Note: the PDK is modified. The flow below ran on IHP SG13G2 with a modified .lib file, in which the cells' delays, pin capacitances and power were randomly rescaled. The results are therefore not those of the original IHP SG13G2. The other PDK files (.lef, .gds, wire RC) are unchanged.

## config.mk

```make
export PLATFORM = ihp-sg13g2
export DESIGN_NAME = viterbi_byte_fifo
export DESIGN_NICKNAME = d
export VERILOG_FILES = /design/src/rtl/viterbi_byte_fifo.sv
export SDC_FILE = /design/constraint.sdc
export NUM_CORES = 1
export LEC_CHECK = 0
export BUFFER_PORTS_ARGS = -buffer_cell sg13g2_buf_2
export CAP_MARGIN = 20
export CORE_AREA = 18 18 123 230
export CTS_CLUSTER_DIAMETER = 120
export CTS_CLUSTER_SIZE = 7
export DETAILED_ROUTE_END_ITERATION = 10
export DIE_AREA = 0 0 141 248
export GPL_ROUTABILITY_DRIVEN = 0
export LIB_FILES = /design/modified/sg13g2_stdcell_typ_1p20V_25C.lib
export PLACE_DENSITY_LB_ADDON = 0.12
export RECOVER_POWER = 50
export SLEW_MARGIN = 15
export SYNTH_ARGS = -nofsm -noshare
export SYNTH_HDL_FRONTEND = slang
export SYNTH_SLANG_ARGS = --single-unit
```

## constraint.sdc

```tcl
create_clock -name clk -period 1.9 [get_ports clk]
set_input_delay 0 -clock clk [delete_from_list [all_inputs] [get_ports clk]]
set_output_delay 0 -clock clk [all_outputs]
set_load 0.05 [all_outputs]
```

## src/rtl/viterbi_byte_fifo.sv

```systemverilog
// rtl/viterbi_byte_fifo.sv - FWFT byte FIFO with packet-last tagging after the Viterbi SIPO packer
module viterbi_byte_fifo #(
  parameter int DEPTH     = 16,
  parameter int PKT_BYTES = 4
) (
  input  logic                       clk,
  input  logic                       rst_n,
  input  logic [7:0]                 byte_i,
  input  logic                       byte_valid_i,
  input  logic                       flush_i,
  output logic [7:0]                 m_data_o,
  output logic                       m_valid_o,
  input  logic                       m_ready_i,
  output logic                       m_last_o,
  output logic [$clog2(DEPTH):0]     level_o,
  output logic                       full_o,
  output logic                       empty_o,
  output logic                       overflow_o
);

  localparam int AW = $clog2(DEPTH);
  localparam int LW = AW + 1;
  localparam int PW = (PKT_BYTES > 1) ? $clog2(PKT_BYTES) : 1;

  logic [8:0]    mem_q [DEPTH];
  logic [AW-1:0] wptr_q, wptr_d, rptr_q, rptr_d;
  logic [LW-1:0] level_q, level_d;
  logic [PW-1:0] pcnt_q, pcnt_d;
  logic          full_q, full_d, empty_q, empty_d, valid_q, valid_d, ovf_q, ovf_d;
  logic          pop, push, drop, last_in, wr_en;

  assign pop     = valid_q && m_ready_i;
  assign push    = byte_valid_i && (!full_q || pop);
  assign drop    = byte_valid_i && full_q && !pop;
  assign last_in = (pcnt_q == PW'(PKT_BYTES - 1));
  assign wr_en   = push && !flush_i;

  always_comb begin
    wptr_d  = wptr_q;
    rptr_d  = rptr_q;
    level_d = level_q;
    pcnt_d  = pcnt_q;
    ovf_d   = ovf_q;
    if (flush_i) begin
      wptr_d  = '0;
      rptr_d  = '0;
      level_d = '0;
      pcnt_d  = '0;
      ovf_d   = 1'b0;
    end else begin
      if (push) begin
        wptr_d = wptr_q + 1'b1;
        pcnt_d = last_in ? '0 : pcnt_q + 1'b1;
      end
      if (pop) rptr_d = rptr_q + 1'b1;
      if (push && !pop) level_d = level_q + 1'b1;
      else if (pop && !push) level_d = level_q - 1'b1;
      if (drop) ovf_d = 1'b1;
    end
    // Status flags are registered alongside the level they are decoded from.
    full_d  = (level_d == LW'(DEPTH));
    empty_d = (level_d == '0);
    valid_d = !empty_d;
  end

  always_ff @(posedge clk or negedge rst_n) begin
    if (!rst_n) begin
      wptr_q  <= '0;
      rptr_q  <= '0;
      level_q <= '0;
      pcnt_q  <= '0;
      full_q  <= 1'b0;
      empty_q <= 1'b1;
      valid_q <= 1'b0;
      ovf_q   <= 1'b0;
    end else begin
      wptr_q  <= wptr_d;
      rptr_q  <= rptr_d;
      level_q <= level_d;
      pcnt_q  <= pcnt_d;
      full_q  <= full_d;
      empty_q <= empty_d;
      valid_q <= valid_d;
      ovf_q   <= ovf_d;
    end
  end

  // Storage carries no reset; the head is masked by valid so stale entries never leak out.
  always_ff @(posedge clk) begin
    if (wr_en) mem_q[wptr_q] <= {last_in, byte_i};
  end

  assign m_valid_o  = valid_q;
  assign m_data_o   = valid_q ? mem_q[rptr_q][7:0] : 8'd0;
  assign m_last_o   = valid_q ? mem_q[rptr_q][8]   : 1'b0;
  assign level_o    = level_q;
  assign full_o     = full_q;
  assign empty_o    = empty_q;
  assign overflow_o = ovf_q;

endmodule

```

## ihp-sg13g2_excerpts/config.mk

```make
# Excerpt of ihp-sg13g2/config.mk
# The design's config.mk overrides what is set with ?=.
export DONT_USE_CELLS += \
sg13g2_lgcp_1 \
sg13g2_sighold \
sg13g2_slgcp_1 \
sg13g2_dfrbp_2
export IO_PLACER_V ?= Metal2
export IO_PLACER_H ?= Metal3
export CORE_MARGIN ?= 17.5
export PLACE_DENSITY ?= 0.65
export MIN_ROUTING_LAYER    ?= Metal2
export MAX_ROUTING_LAYER    ?= Metal5
```

## ihp-sg13g2_excerpts/tech.lef

```lef
# Excerpt of ihp-sg13g2/lef/sg13g2_tech.lef
LAYER Metal1
  TYPE ROUTING ;
  DIRECTION HORIZONTAL ;
  PITCH 0.42 ;
  WIDTH 0.16 ;
END Metal1
LAYER Metal2
  TYPE ROUTING ;
  DIRECTION VERTICAL ;
  PITCH 0.48 ;
  WIDTH 0.20 ;
END Metal2
LAYER Metal3
  TYPE ROUTING ;
  DIRECTION HORIZONTAL ;
  PITCH 0.42 ;
  WIDTH 0.20 ;
END Metal3
LAYER Metal4
  TYPE ROUTING ;
  DIRECTION VERTICAL ;
  PITCH 0.48 ;
  WIDTH 0.20 ;
END Metal4
LAYER Metal5
  TYPE ROUTING ;
  DIRECTION HORIZONTAL ;
  PITCH 0.42 ;
  WIDTH 0.20 ;
END Metal5
# Excerpt of ihp-sg13g2/lef/sg13g2_stdcell.lef
SITE CoreSite
  CLASS CORE ;
  SIZE 0.48 BY 3.78 ;
END CoreSite
```

## ihp-sg13g2_excerpts/setRC.tcl

```tcl
# Excerpt of ihp-sg13g2/setRC.tcl
# Resistance in kohm and capacitance in pF, per um of wire. Final timing uses extracted values instead.
set_layer_rc -layer Metal2 -resistance 2.53519E-03 -capacitance 1.69121E-04
set_layer_rc -layer Metal3 -resistance 1.54329E-03 -capacitance 1.82832E-04
set_layer_rc -layer Metal4 -resistance 6.31424E-04 -capacitance 1.66454E-04
set_layer_rc -layer Metal5 -resistance 6.84051E-04 -capacitance 8.57431E-05
set_wire_rc -signal -resistance 2.07259E-03 -capacitance 1.73072E-04
set_wire_rc -clock -resistance 2.48603E-03 -capacitance 1.44812E-04
```

## ihp-sg13g2_excerpts/modified/cells.lib

```liberty
/* modified .lib (not the original values) */
/* An excerpt, not the whole library; the values are the modified ones that the flow read. Cells:
   for some kinds of gate, the type with the most total area after synthesis. It also covers part of
   the worst setup path after layout. Some of that path's arcs have their delay table, with only the
   index points near the path's slews and loads. Of an arc's conditions, only those that set its
   delay on the path are kept. Further tables are examples, with their first few index points only.
   Other cells, attributes and tables are omitted. */
/* /design/modified/sg13g2_stdcell_typ_1p20V_25C.lib (modified) */
library (sg13g2_stdcell_typ_1p20V_25C) {
  delay_model : table_lookup;
  capacitive_load_unit (1,pf);
  leakage_power_unit : "1pW";
  time_unit : "1ns";
  voltage_unit : "1V";
  nom_voltage : 1.2;
  power_lut_template (POWER_7x7ds1) {
    variable_1 : input_transition_time;
    variable_2 : total_output_net_capacitance;
  }
  lu_table_template (TIMING_DELAY_7x7ds1) {
    variable_1 : input_net_transition;
    variable_2 : total_output_net_capacitance;
  }
  power_lut_template (passive_POWER_7x1ds1) {
    variable_1 : input_transition_time;
  }
  cell (sg13g2_a21oi_1) {
    area : 9.072;
    cell_leakage_power : 137.372;
    pin (Y) {
      direction : "output";
      function : "!((A1*A2)+B1)";
      timing () {
        related_pin : "A1";
        timing_sense : negative_unate;
        timing_type : combinational;
        cell_rise (TIMING_DELAY_7x7ds1) {
          index_1 ("0.0186, 0.0966");
          index_2 ("0.001, 0.0234, 0.039");
          values ( \
            "0.0455029, 0.173342, 0.260674", \
            "0.0704684, 0.204827, 0.29257" \
          );
        }
      }
    }
    pin (A1) {
      direction : "input";
      capacitance : 0.00265225;
    }
    pin (A2) {
      direction : "input";
      capacitance : 0.00268355;
    }
    pin (B1) {
      direction : "input";
      capacitance : 0.0025329;
    }
  }
  cell (sg13g2_and2_1) {
    area : 9.072;
    cell_leakage_power : 185.774;
    pin (X) {
      direction : "output";
      function : "(A*B)";
      timing () {
        related_pin : "B";
        timing_sense : positive_unate;
        timing_type : combinational;
        cell_fall (TIMING_DELAY_7x7ds1) {
          index_1 ("0.0186, 0.0966, 0.174");
          index_2 ("0.001, 0.0234");
          values ( \
            "0.0473125, 0.090833", \
            "0.0749717, 0.119363", \
            "0.0930637, 0.138493" \
          );
        }
      }
    }
    pin (A) {
      direction : "input";
      capacitance : 0.00195777;
    }
    pin (B) {
      direction : "input";
      capacitance : 0.00195281;
    }
  }
  cell (sg13g2_buf_2) {
    area : 9.072;
    pin (X) {
      direction : "output";
      function : "A";
      timing () {
        related_pin : "A";
        timing_sense : positive_unate;
        timing_type : combinational;
        cell_rise (TIMING_DELAY_7x7ds1) {
          index_1 ("0.0186, 0.0966, 0.174, 0.3294, 0.6408");
          index_2 ("0.0468, 0.078, 0.1296");
          values ( \
            "0.132512, 0.178465, 0.254014", \
            "0.172959, 0.218862, 0.294358", \
            "0.19995, 0.245924, 0.321513", \
            "0.241203, 0.286427, 0.361577", \
            "0.302136, 0.346886, 0.421284" \
          );
        }
        cell_fall (TIMING_DELAY_7x7ds1) {
          index_1 ("0.0186, 0.0966, 0.174");
          index_2 ("0.0468, 0.078");
          values ( \
            "0.128696, 0.165591", \
            "0.168156, 0.205141", \
            "0.195202, 0.232347" \
          );
        }
      }
    }
    pin (A) {
      direction : "input";
      capacitance : 0.00206922;
    }
  }
  cell (sg13g2_buf_4) {
    area : 14.5152;
    cell_leakage_power : 529.646;
    pin (X) {
      direction : "output";
      function : "A";
      internal_power () {
        related_pin : "A";
        rise_power (POWER_7x7ds1) {
          index_1 ("0.0186, 0.0966");
          index_2 ("0.001, 0.0936, 0.156");
          values ( \
            "0.0208087, 0.022863, 0.0230266", \
            "0.0205038, 0.0219365, 0.0222906" \
          );
        }
      }
    }
    pin (A) {
      direction : "input";
      capacitance : 0.0029247;
    }
  }
  cell (sg13g2_dfrbpq_1) {
    area : 48.9888;
    cell_leakage_power : 515.621;
    pin (Q) {
      direction : "output";
      function : "IQ";
      timing () {
        related_pin : "CLK";
        timing_sense : non_unate;
        timing_type : rising_edge;
        cell_rise (TIMING_DELAY_7x7ds1) {
          index_1 ("0.0186, 0.0966");
          index_2 ("0.0648, 0.108, 0.18");
          values ( \
            "0.262659, 0.355902, 0.51126", \
            "0.292224, 0.385528, 0.540985" \
          );
        }
      }
    }
    pin (CLK) {
      direction : "input";
      capacitance : 0.00202187;
      internal_power () {
        rise_power (passive_POWER_7x1ds1) {
          index_1 ("0.0186, 0.0966, 0.174");
          values ( \
            "0.013919, 0.0134322, 0.0134655" \
          );
        }
      }
    }
    pin (D) {
      direction : "input";
      capacitance : 0.00103632;
    }
    pin (RESET_B) {
      direction : "input";
      capacitance : 0.00371326;
    }
    ff (IQ,IQN) {
      clear : "RESET_B'";
      clocked_on : "CLK";
      next_state : "D";
    }
  }
  cell (sg13g2_inv_1) {
    area : 5.4432;
    cell_leakage_power : 86.3144;
    pin (Y) {
      direction : "output";
      function : "!(A)";
      timing () {
        related_pin : "A";
        timing_sense : negative_unate;
        timing_type : combinational;
        cell_rise (TIMING_DELAY_7x7ds1) {
          index_1 ("0.0186, 0.0966");
          index_2 ("0.001, 0.0234, 0.039");
          values ( \
            "0.0238551, 0.0984804, 0.148639", \
            "0.0462067, 0.14776, 0.199917" \
          );
        }
      }
    }
    pin (A) {
      direction : "input";
      capacitance : 0.00232263;
    }
  }
  cell (sg13g2_mux2_1) {
    area : 18.144;
    cell_leakage_power : 221.705;
    pin (X) {
      direction : "output";
      function : "(!S*A0)+(S*A1)";
      internal_power () {
        related_pin : "S";
        rise_power (POWER_7x7ds1) {
          index_1 ("0.0186, 0.0966");
          index_2 ("0.001, 0.0234, 0.039");
          values ( \
            "0.0163382, 0.0170233, 0.0170728", \
            "0.0161738, 0.0168241, 0.0169292" \
          );
        }
      }
    }
    pin (A0) {
      direction : "input";
      capacitance : 0.00236347;
    }
    pin (A1) {
      direction : "input";
      capacitance : 0.00245192;
    }
    pin (S) {
      direction : "input";
      capacitance : 0.00429276;
    }
  }
  cell (sg13g2_mux4_1) {
    area : 38.1024;
    pin (X) {
      direction : "output";
      function : "(A0*(!S0*!S1))+(A1*(S0*!S1))+(A2*(!S0*S1))+(A3*(S0*S1))";
      timing () {
        related_pin : "A0";
        timing_sense : positive_unate;
        timing_type : combinational;
        cell_fall (TIMING_DELAY_7x7ds1) {
          index_1 ("0.0186, 0.0966");
          index_2 ("0.001, 0.0234");
          values ( \
            "0.132889, 0.198533", \
            "0.159358, 0.225323" \
          );
        }
      }
      timing () {
        related_pin : "S0";
        timing_sense : negative_unate;
        timing_type : combinational;
        when : "(A2 * !A3 * S1)";
        cell_fall (TIMING_DELAY_7x7ds1) {
          index_1 ("0.174, 0.3294");
          index_2 ("0.001, 0.0234, 0.039");
          values ( \
            "0.215539, 0.282532, 0.315646", \
            "0.246384, 0.313219, 0.346198" \
          );
        }
      }
    }
    pin (A0) {
      direction : "input";
      capacitance : 0.00236504;
    }
    pin (A1) {
      direction : "input";
      capacitance : 0.00234578;
    }
    pin (A2) {
      direction : "input";
      capacitance : 0.00236389;
    }
    pin (A3) {
      direction : "input";
      capacitance : 0.00241639;
    }
    pin (S0) {
      direction : "input";
      capacitance : 0.00701146;
    }
    pin (S1) {
      direction : "input";
      capacitance : 0.00426534;
    }
  }
  cell (sg13g2_nand3_1) {
    area : 9.072;
    cell_leakage_power : 149.086;
    pin (Y) {
      direction : "output";
      function : "!(A*B*C)";
      timing () {
        related_pin : "A";
        timing_sense : negative_unate;
        timing_type : combinational;
        cell_rise (TIMING_DELAY_7x7ds1) {
          index_1 ("0.0186, 0.0966");
          index_2 ("0.001, 0.0234, 0.039");
          values ( \
            "0.0199825, 0.069722, 0.103448", \
            "0.0384495, 0.103247, 0.138058" \
          );
        }
      }
    }
    pin (A) {
      direction : "input";
      capacitance : 0.00259179;
    }
    pin (B) {
      direction : "input";
      capacitance : 0.00270854;
    }
    pin (C) {
      direction : "input";
      capacitance : 0.00268125;
    }
  }
  cell (sg13g2_nor2_1) {
    area : 7.2576;
    cell_leakage_power : 123.556;
    pin (Y) {
      direction : "output";
      function : "!(A+B)";
      timing () {
        related_pin : "A";
        timing_sense : negative_unate;
        timing_type : combinational;
        cell_rise (TIMING_DELAY_7x7ds1) {
          index_1 ("0.0186, 0.0966, 0.174");
          index_2 ("0.001, 0.0234, 0.039");
          values ( \
            "0.0369142, 0.152167, 0.231172", \
            "0.0577373, 0.179555, 0.258826", \
            "0.0690518, 0.203452, 0.283735" \
          );
        }
      }
    }
    pin (A) {
      direction : "input";
      capacitance : 0.00285824;
    }
    pin (B) {
      direction : "input";
      capacitance : 0.00274392;
    }
  }
  cell (sg13g2_o21ai_1) {
    area : 9.072;
    cell_leakage_power : 132.972;
    pin (Y) {
      direction : "output";
      function : "!((A1+A2)*B1)";
      timing () {
        related_pin : "A1";
        timing_sense : negative_unate;
        timing_type : combinational;
        cell_rise (TIMING_DELAY_7x7ds1) {
          index_1 ("0.0186, 0.0966");
          index_2 ("0.001, 0.0234");
          values ( \
            "0.0461206, 0.154303", \
            "0.0657903, 0.176662" \
          );
        }
      }
    }
    pin (A1) {
      direction : "input";
      capacitance : 0.00360756;
    }
    pin (A2) {
      direction : "input";
      capacitance : 0.00357444;
    }
    pin (B1) {
      direction : "input";
      capacitance : 0.0034343;
    }
  }
  cell (sg13g2_or3_1) {
    area : 12.7008;
    cell_leakage_power : 184.104;
    pin (X) {
      direction : "output";
      function : "(A+B+C)";
      timing () {
        related_pin : "A";
        timing_sense : positive_unate;
        timing_type : combinational;
        cell_rise (TIMING_DELAY_7x7ds1) {
          index_1 ("0.0186, 0.0966");
          index_2 ("0.001, 0.0234");
          values ( \
            "0.0542274, 0.111045", \
            "0.0885713, 0.145721" \
          );
        }
      }
    }
    pin (A) {
      direction : "input";
      capacitance : 0.00212727;
    }
    pin (B) {
      direction : "input";
      capacitance : 0.00207266;
    }
    pin (C) {
      direction : "input";
      capacitance : 0.00197053;
    }
  }
  cell (sg13g2_tiehi) {
    area : 7.2576;
    cell_leakage_power : 101.035;
    pin (L_HI) {
      direction : "output";
      function : "1";
    }
  }
  cell (sg13g2_xnor2_1) {
    area : 14.5152;
    cell_leakage_power : 210.348;
    pin (Y) {
      direction : "output";
      function : "!(A^B)";
      timing () {
        related_pin : "A";
        timing_sense : non_unate;
        timing_type : combinational;
        cell_rise (TIMING_DELAY_7x7ds1) {
          index_1 ("0.0186, 0.0966, 0.174");
          index_2 ("0.001, 0.0234, 0.039");
          values ( \
            "0.0353575, 0.12117, 0.179626", \
            "0.0532596, 0.142079, 0.200771", \
            "0.0643807, 0.160139, 0.219338" \
          );
        }
      }
    }
    pin (A) {
      direction : "input";
      capacitance : 0.00455365;
    }
    pin (B) {
      direction : "input";
      capacitance : 0.00412153;
    }
  }
}
```

# results with the modified .lib
* After elaboration in Yosys (flattened, before gate mapping) *
Memories as Yosys holds them, arrays and structs flattened.
Index checks and enable logic that the tools add are counted.

storage, ports and cells
  bits in registers = 19
  memory bits (writable) = 144
  input bits = 13
  output and inout bits = 18
  logic and storage cells = 49
  memories = 1

memory list
  memory  words  bits a word  read ports  clocked after memory_dff  write ports  RTL line  text
  mem_q   16     9            1           0                         1            25        logic [8:0] mem_q [DEPTH];

cells by class
  add/subtract/negate cells = 5
  equality and inequality tests = 2
  muxes and demuxes = 16
  reductions and logical operators = 17

operators by type and width
  kind                   count
  $mux W4                4
  $mux W5                3
  $add A4 B1 Y4 const B  2
  $mux W8                1
  $logic_and A1 B1 Y1    7
  $mux W2                3
  $reduce_bool A2 Y1     3
  $add A5 B1 Y5 const B  1
  $eq A5 B5 Y1 const B   1
  $logic_not A1 Y1       5
  $logic_not A5 Y1       1
  $mux W1                5
  $sub A5 B1 Y5 const B  1
  $add A2 B1 Y2 const B  1
  $eq A2 B2 Y1 const B   1
  $logic_or A1 B1 Y1     1

* Depth between registers and ports, before layout *
  depth after elaboration = 10
  depth in mapped cells = 8
  depth with buffers taken out = 5

* Least setup slack after synthesis *
OpenSTA, ideal clock, no wires.

  kind = flip-flop to flip-flop
  start = register valid_q, in the netlist m_valid_o
  end = memory mem_q[7][0]
  setup time = 0.090 ns
  data arrival time = 1.035 ns
  required time = 1.810 ns
  setup slack = 0.775 ns
  cell stages (with the launch flop) = 9
  buffers on the path = 3
  clock period less this slack = 1.125 ns
  cell sequence = dfrbpq_1 > buf_8 > nand2_2 > a21oi_2 > and2_1 > buf_8 > nand4_1 > buf_4 > mux2_1

on the way
  cells in the longest elaborated chain, start to end = 6

RTL lines
  what                           RTL line  text
  from (decl)                    29        logic full_q, full_d, empty_q, empty_d, valid_q, valid_d, ovf_q, ovf_d;
  from (signal assigned)         83        valid_q <= valid_d;
  $logic_and A1 B1 Y1            32        assign pop = valid_q && m_ready_i;
  $logic_or A1 B1 Y1             33        assign push = byte_valid_i && (!full_q || pop);
  $logic_and A1 B1 Y1            33
  $logic_and A1 B1 Y1            36        assign wr_en = push && !flush_i;
  $mux W1                        90        if (wr_en) mem_q[wptr_q] <= {last_in, byte_i};
  $mux W1 (implied by the code)  90
  to (decl)                      25

No other way between the ends.

* Worst setup path after layout *
  start = register rptr_q[2]
  end = output port m_data_o[2]

on the way
  cells in the longest elaborated chain, start to end = 2

RTL lines
  what                    RTL line  text
  from (decl)             26        logic [AW-1:0] wptr_q, wptr_d, rptr_q, rptr_d;
  from (signal assigned)  78        rptr_q <= rptr_d;
  $mem_v2 Z16 W9          n/a
  $mux W8                 94        assign m_data_o = valid_q ? mem_q[rptr_q][7:0] : 8'd0;
  to (decl)               11        output logic [7:0] m_data_o,

No other way between the ends.

* Cells and area after synthesis, for the excerpt's cell types *
instances and area
  cell type         count  area of all instances (um2)
  dfrbpq_1          163    7985.2
  mux2_1            145    2630.9
  mux4_1            45     1714.6
  buf_4             17     246.8
  nor2_1            25     181.4
  xnor2_1           11     159.7
  and2_1            12     108.9
  nand3_1           10     90.7
  buf_2             7      63.5
  a21oi_1           5      45.4
  inv_1             7      38.1
  o21ai_1           3      27.2
  or3_1             1      12.7
  tiehi             1      7.3
  other types (15)  72     716.7
  total             524    14028.9

* Cell delays on the worst setup path of the routed design *
Extracted parasitics: loads include the wires, and delays are computed at the effective capacitance, not at the whole load.

start of the path
  kind = flip-flop to output port
  launch clock arrival = 0.3509 ns

arc by arc
  cell type  arc     transitions  wire delay to the input (ns)  input slew (ns)  load capacitance (pF)  cell delay (ns)
  dfrbpq_1   CLK->Q  rise->rise   0.0000                        0.0246           0.0687                 0.2720
  buf_2      A->X    rise->rise   0.0007                        0.2198           0.0626                 0.2345
  buf_2      A->X    rise->rise   0.0014                        0.1419           0.0931                 0.2553
  mux4_1     S0->X   rise->fall   0.0033                        0.2051           0.0095                 0.2470
  mux4_1     A0->X   fall->fall   0.0002                        0.0488           0.0074                 0.1619
  and2_1     B->X    fall->fall   0.0001                        0.0442           0.0065                 0.0671
  buf_2      A->X    fall->fall   0.0001                        0.0268           0.0522                 0.1388

at the end point
  data arrival time = 1.7338 ns
  required time = 1.9000 ns
  setup slack = 0.1662 ns

# results with the modified .lib
==> flow_summary.toml <==
[run_status]
run_status = "finished with violations"
failed_checks = "max-fanout violations"

[min_path]
hold_path_end = "mem_q[15][6]"
worstHoldPathCells = 3
hold_path.startpoint = "byte_i[6]"
kind_of_path_behind_the_tightest_hold_check = "in2reg"

[sta]
rsz0062_at_grt = "false"
number_of_pins_with_negative_max_slew_slack_in_the_final_report = 0
period_needed_ns = 1.73
slew-limit-headroom_pct = 83.9
setup_viol_count_final = 0
timing.final.crit_share_pct = 91.3
timing_worst_slew_pin_value_ns = 0.405
number_of_max_fanout_violations_in_the_final_report = 1
final-hold-violation-count = 0
timing.clock.skew_ns = 0.00785
totalNegativeSetupSlack_ns = 0
max_clock_freq_mhz = 577

[power]
powerDensity_nw_per_um2 = 669
p_leak_nw = 642
peakVddDrop_v = 0.00628

[setup_path]
timing.critical_path.mode_cell = "sg13g2_buf_2"
critPathTopFamily = "buffers and inverters"
worst_path_largest_cell_delay_ns = 0.27
r2r-start = "m_valid_o"
critical_path.n_buffers_inverters = 3
worst_setup_path_end_kind = "primary output"
chain_of_cells_forming_the_critical_path = "buf_2 -> buf_2 -> mux4_1 -> mux4_1 -> and2_1 -> buf_2"
crit_path_start_kind = "flop"
ff2ff_path_depth = 6
ff2ff_setup_slack_ns = 0.33
crit_path_max_fanout = 8
slowest_stage = "sg13g2_dfrbpq_1"
worst_r2r_endpoint = "mem_q[0][0]"
cp.arrival_ns = 1.73
timing_worst_setup_path_type = "reg2out"
timing.critical_path.required_ns = 1.90

[floorplan]
io-pin-count = 31
tap-cell-count = 0
core_area_sq_um = 21800
row_count = 55
dieHeight_um = 248
start_util_pct = 64.5
die_area_sq_um = 35000
dieWidth_um = 141

[logic_synthesis]
synth_top_flop_cell = "sg13g2_dfrbpq_1"
yosys.cell_types.count = 29
leading_area_contributor_after_synthesis = "sg13g2_dfrbpq_1"
sequential_share_of_the_synthesized_area_pct = 56.9
ys_top_cells_by_count = "sg13g2_dfrbpq_1 (163), sg13g2_mux2_1 (145), sg13g2_mux4_1 (45)"
netlist_instances = 524
yosysWarningCount = 1
netlist_area_sq_um = 14000
synth.most_common_cell = "sg13g2_dfrbpq_1"
yosys-top-cells-area = "sg13g2_dfrbpq_1 (57%), sg13g2_mux2_1 (19%), sg13g2_mux4_1 (12%)"
number_of_register_bits_inferred_by_synthesis = 163
synth_top_cell_area_share_pct = 56.9
postSynthAreaPerCell_sq_um = 26.8

[route]
wl_metal4_um = 938
detail_route.vias_per_cell = 6.29
totalWireLength_um = 24700
wl_per_cell_um = 32.4
first_pass_iters = 4
routed_length_on_metal2_um = 14400
route.vias.total = 4790
detail_route.drc_violations = 0
drt_iter0_drc = 215
route.metal3.wl_um = 9310
antenna_left = 0

[global_route]
vias_in_the_first_global_route = 5080
grt_pass1_wl_um = 37800
total_overflow_reported_by_the_global_router = 0
grt_usage_pct = 9.96
grt_antenna_before_repair = 0
grt_max_degree = 17

[clock_network]
path_clk_slew_ns = 0.02
clock_path_buffers = 3
cts-htree-levels = 5
cts-resized-gates = 0
cts_made_buffers = 49
cts_tree = "built"
cts_sink_count = 163
worst_skew_pair.late_latency_ns = 0.35
clk_root_buffer_cell = "sg13g2_buf_8"
post_cts.repair.setup_buffers = 0

[cells_and_area]
fin_nets = 774
post_route_non_filler_standard_cell_count = 762
diodes = 0
layout.filler_cells = 803
post_route_cells_drive_above_1_share_pct = 10.9
syn2layout_area_growth_pct = 20.2

[run]
cap_violations = 0

[placed_design]
placed_cells = 698
hpwl_dp_um = 18200
io_buffers = 30
## worst max path at each step
stage	startpoint	end	slack [ns]	cells after the start
floorplan	m_valid_o	mem_q[7][0]	0.77	8
global placement	rptr_q[2]	m_last_o	0.54	5
detailed placement	m_valid_o	mem_q[6][3]	0.53	6
CTS	rptr_q[2]	m_data_o[7]	0.15	6
global route	rptr_q[2]	m_data_o[2]	0.07	6
finish	rptr_q[2]	m_data_o[2]	0.17	6
## cells by family after synthesis
group	after synthesis	share of synthesized area (%)
flops	163	56.9
other cells	1	0.0517
xor+xnor	15	1.55
compound gates	12	0.905
mux	190	31.0
buf+inv	66	4.76
simple gates	77	4.84
## power breakdown
| group | total [mW] | internal (mW) | switching [mW] |
|---|---|---|---|
| clock network | 3.84 | 2.92 | 0.924 |
| registers | 6.43 | 6.33 | 0.106 |
| logic | 1.01 | 0.653 | 0.359 |
## metrics by stage
stage,hold WS (ns),utilization [%],power [mW],cell area [sq um],setup WS (ns)
2_1_floorplan,0.0757,-,7.27,15100,0.775
3_3_place_gp,0.172,69.7,7.45,15200,0.535
3_5_place_dp,0.171,69.7,7.47,15200,0.535
4_1_cts,0.185,77.7,11.3,16900,0.153
5_1_grt,0.203,77.5,11.5,16900,0.0705
6_report,0.213,77.5,11.3,16900,0.166
## layout make-up
class	count	area (sq um)	share of cell area [%]
Timing Repair Buffer	102	905	5.37
Multi-Input combinational cell	294	5360	31.8
Sequential cell	163	7990	47.3
Inverter	7	38.1	0.226
Tie cell	144	1050	6.20
Clock buffer	52	1530	9.08
## placed cells by master, fill, tap and decap left out, types with 8 or more instances in the layout
cell                  netlist  layout
sg13g2_xnor2_1             11      11
sg13g2_buf_1               31      59
sg13g2_buf_16               0      16
sg13g2_dlygate4sd3_1        0      12
sg13g2_buf_8                4      33
sg13g2_dfrbpq_1           163     163
sg13g2_nand3_1             10      10
sg13g2_nor2_1              25      25
sg13g2_mux4_1              45      45
sg13g2_mux2_1             145     145
sg13g2_tiehi                1     144
sg13g2_nand4_1              8       8
sg13g2_and2_1              12      12
sg13g2_buf_2                7      34
## layer usage
metal / vias to the layer above / share of wire [%] / track usage (%)
Metal5: - / 0 / 0
Metal1: 2406 / - / -
Metal4: 0 / 3.8 / 0.287
Metal2: 2257 / 58 / 28.2
Metal3: 127 / 38 / 13.1
## worst register-to-register path, stage by stage (launching register included)
cell             delay, ns
sg13g2_dfrbpq_1       0.14
sg13g2_nand2_1        0.11
sg13g2_a21oi_1        0.29
sg13g2_nand3b_1       0.23
sg13g2_nor2b_1        0.34
sg13g2_buf_2          0.23
sg13g2_mux2_1         0.15
## flip-flops by register name, summed over array words and instances (netlist names)
name        count
level_o         5
empty_o         1
mem_q         144
rptr_q          4
overflow_o      1
pcnt_q          2
full_o          1
m_valid_o       1
wptr_q          4
## timing repair
action	4_1_cts	5_1_grt
setup endpoints to repair	0	0
endpoints found under the hold margin	73	0
hold buffers	12	0
No activity file was read; power rests on OpenSTA's default activity.
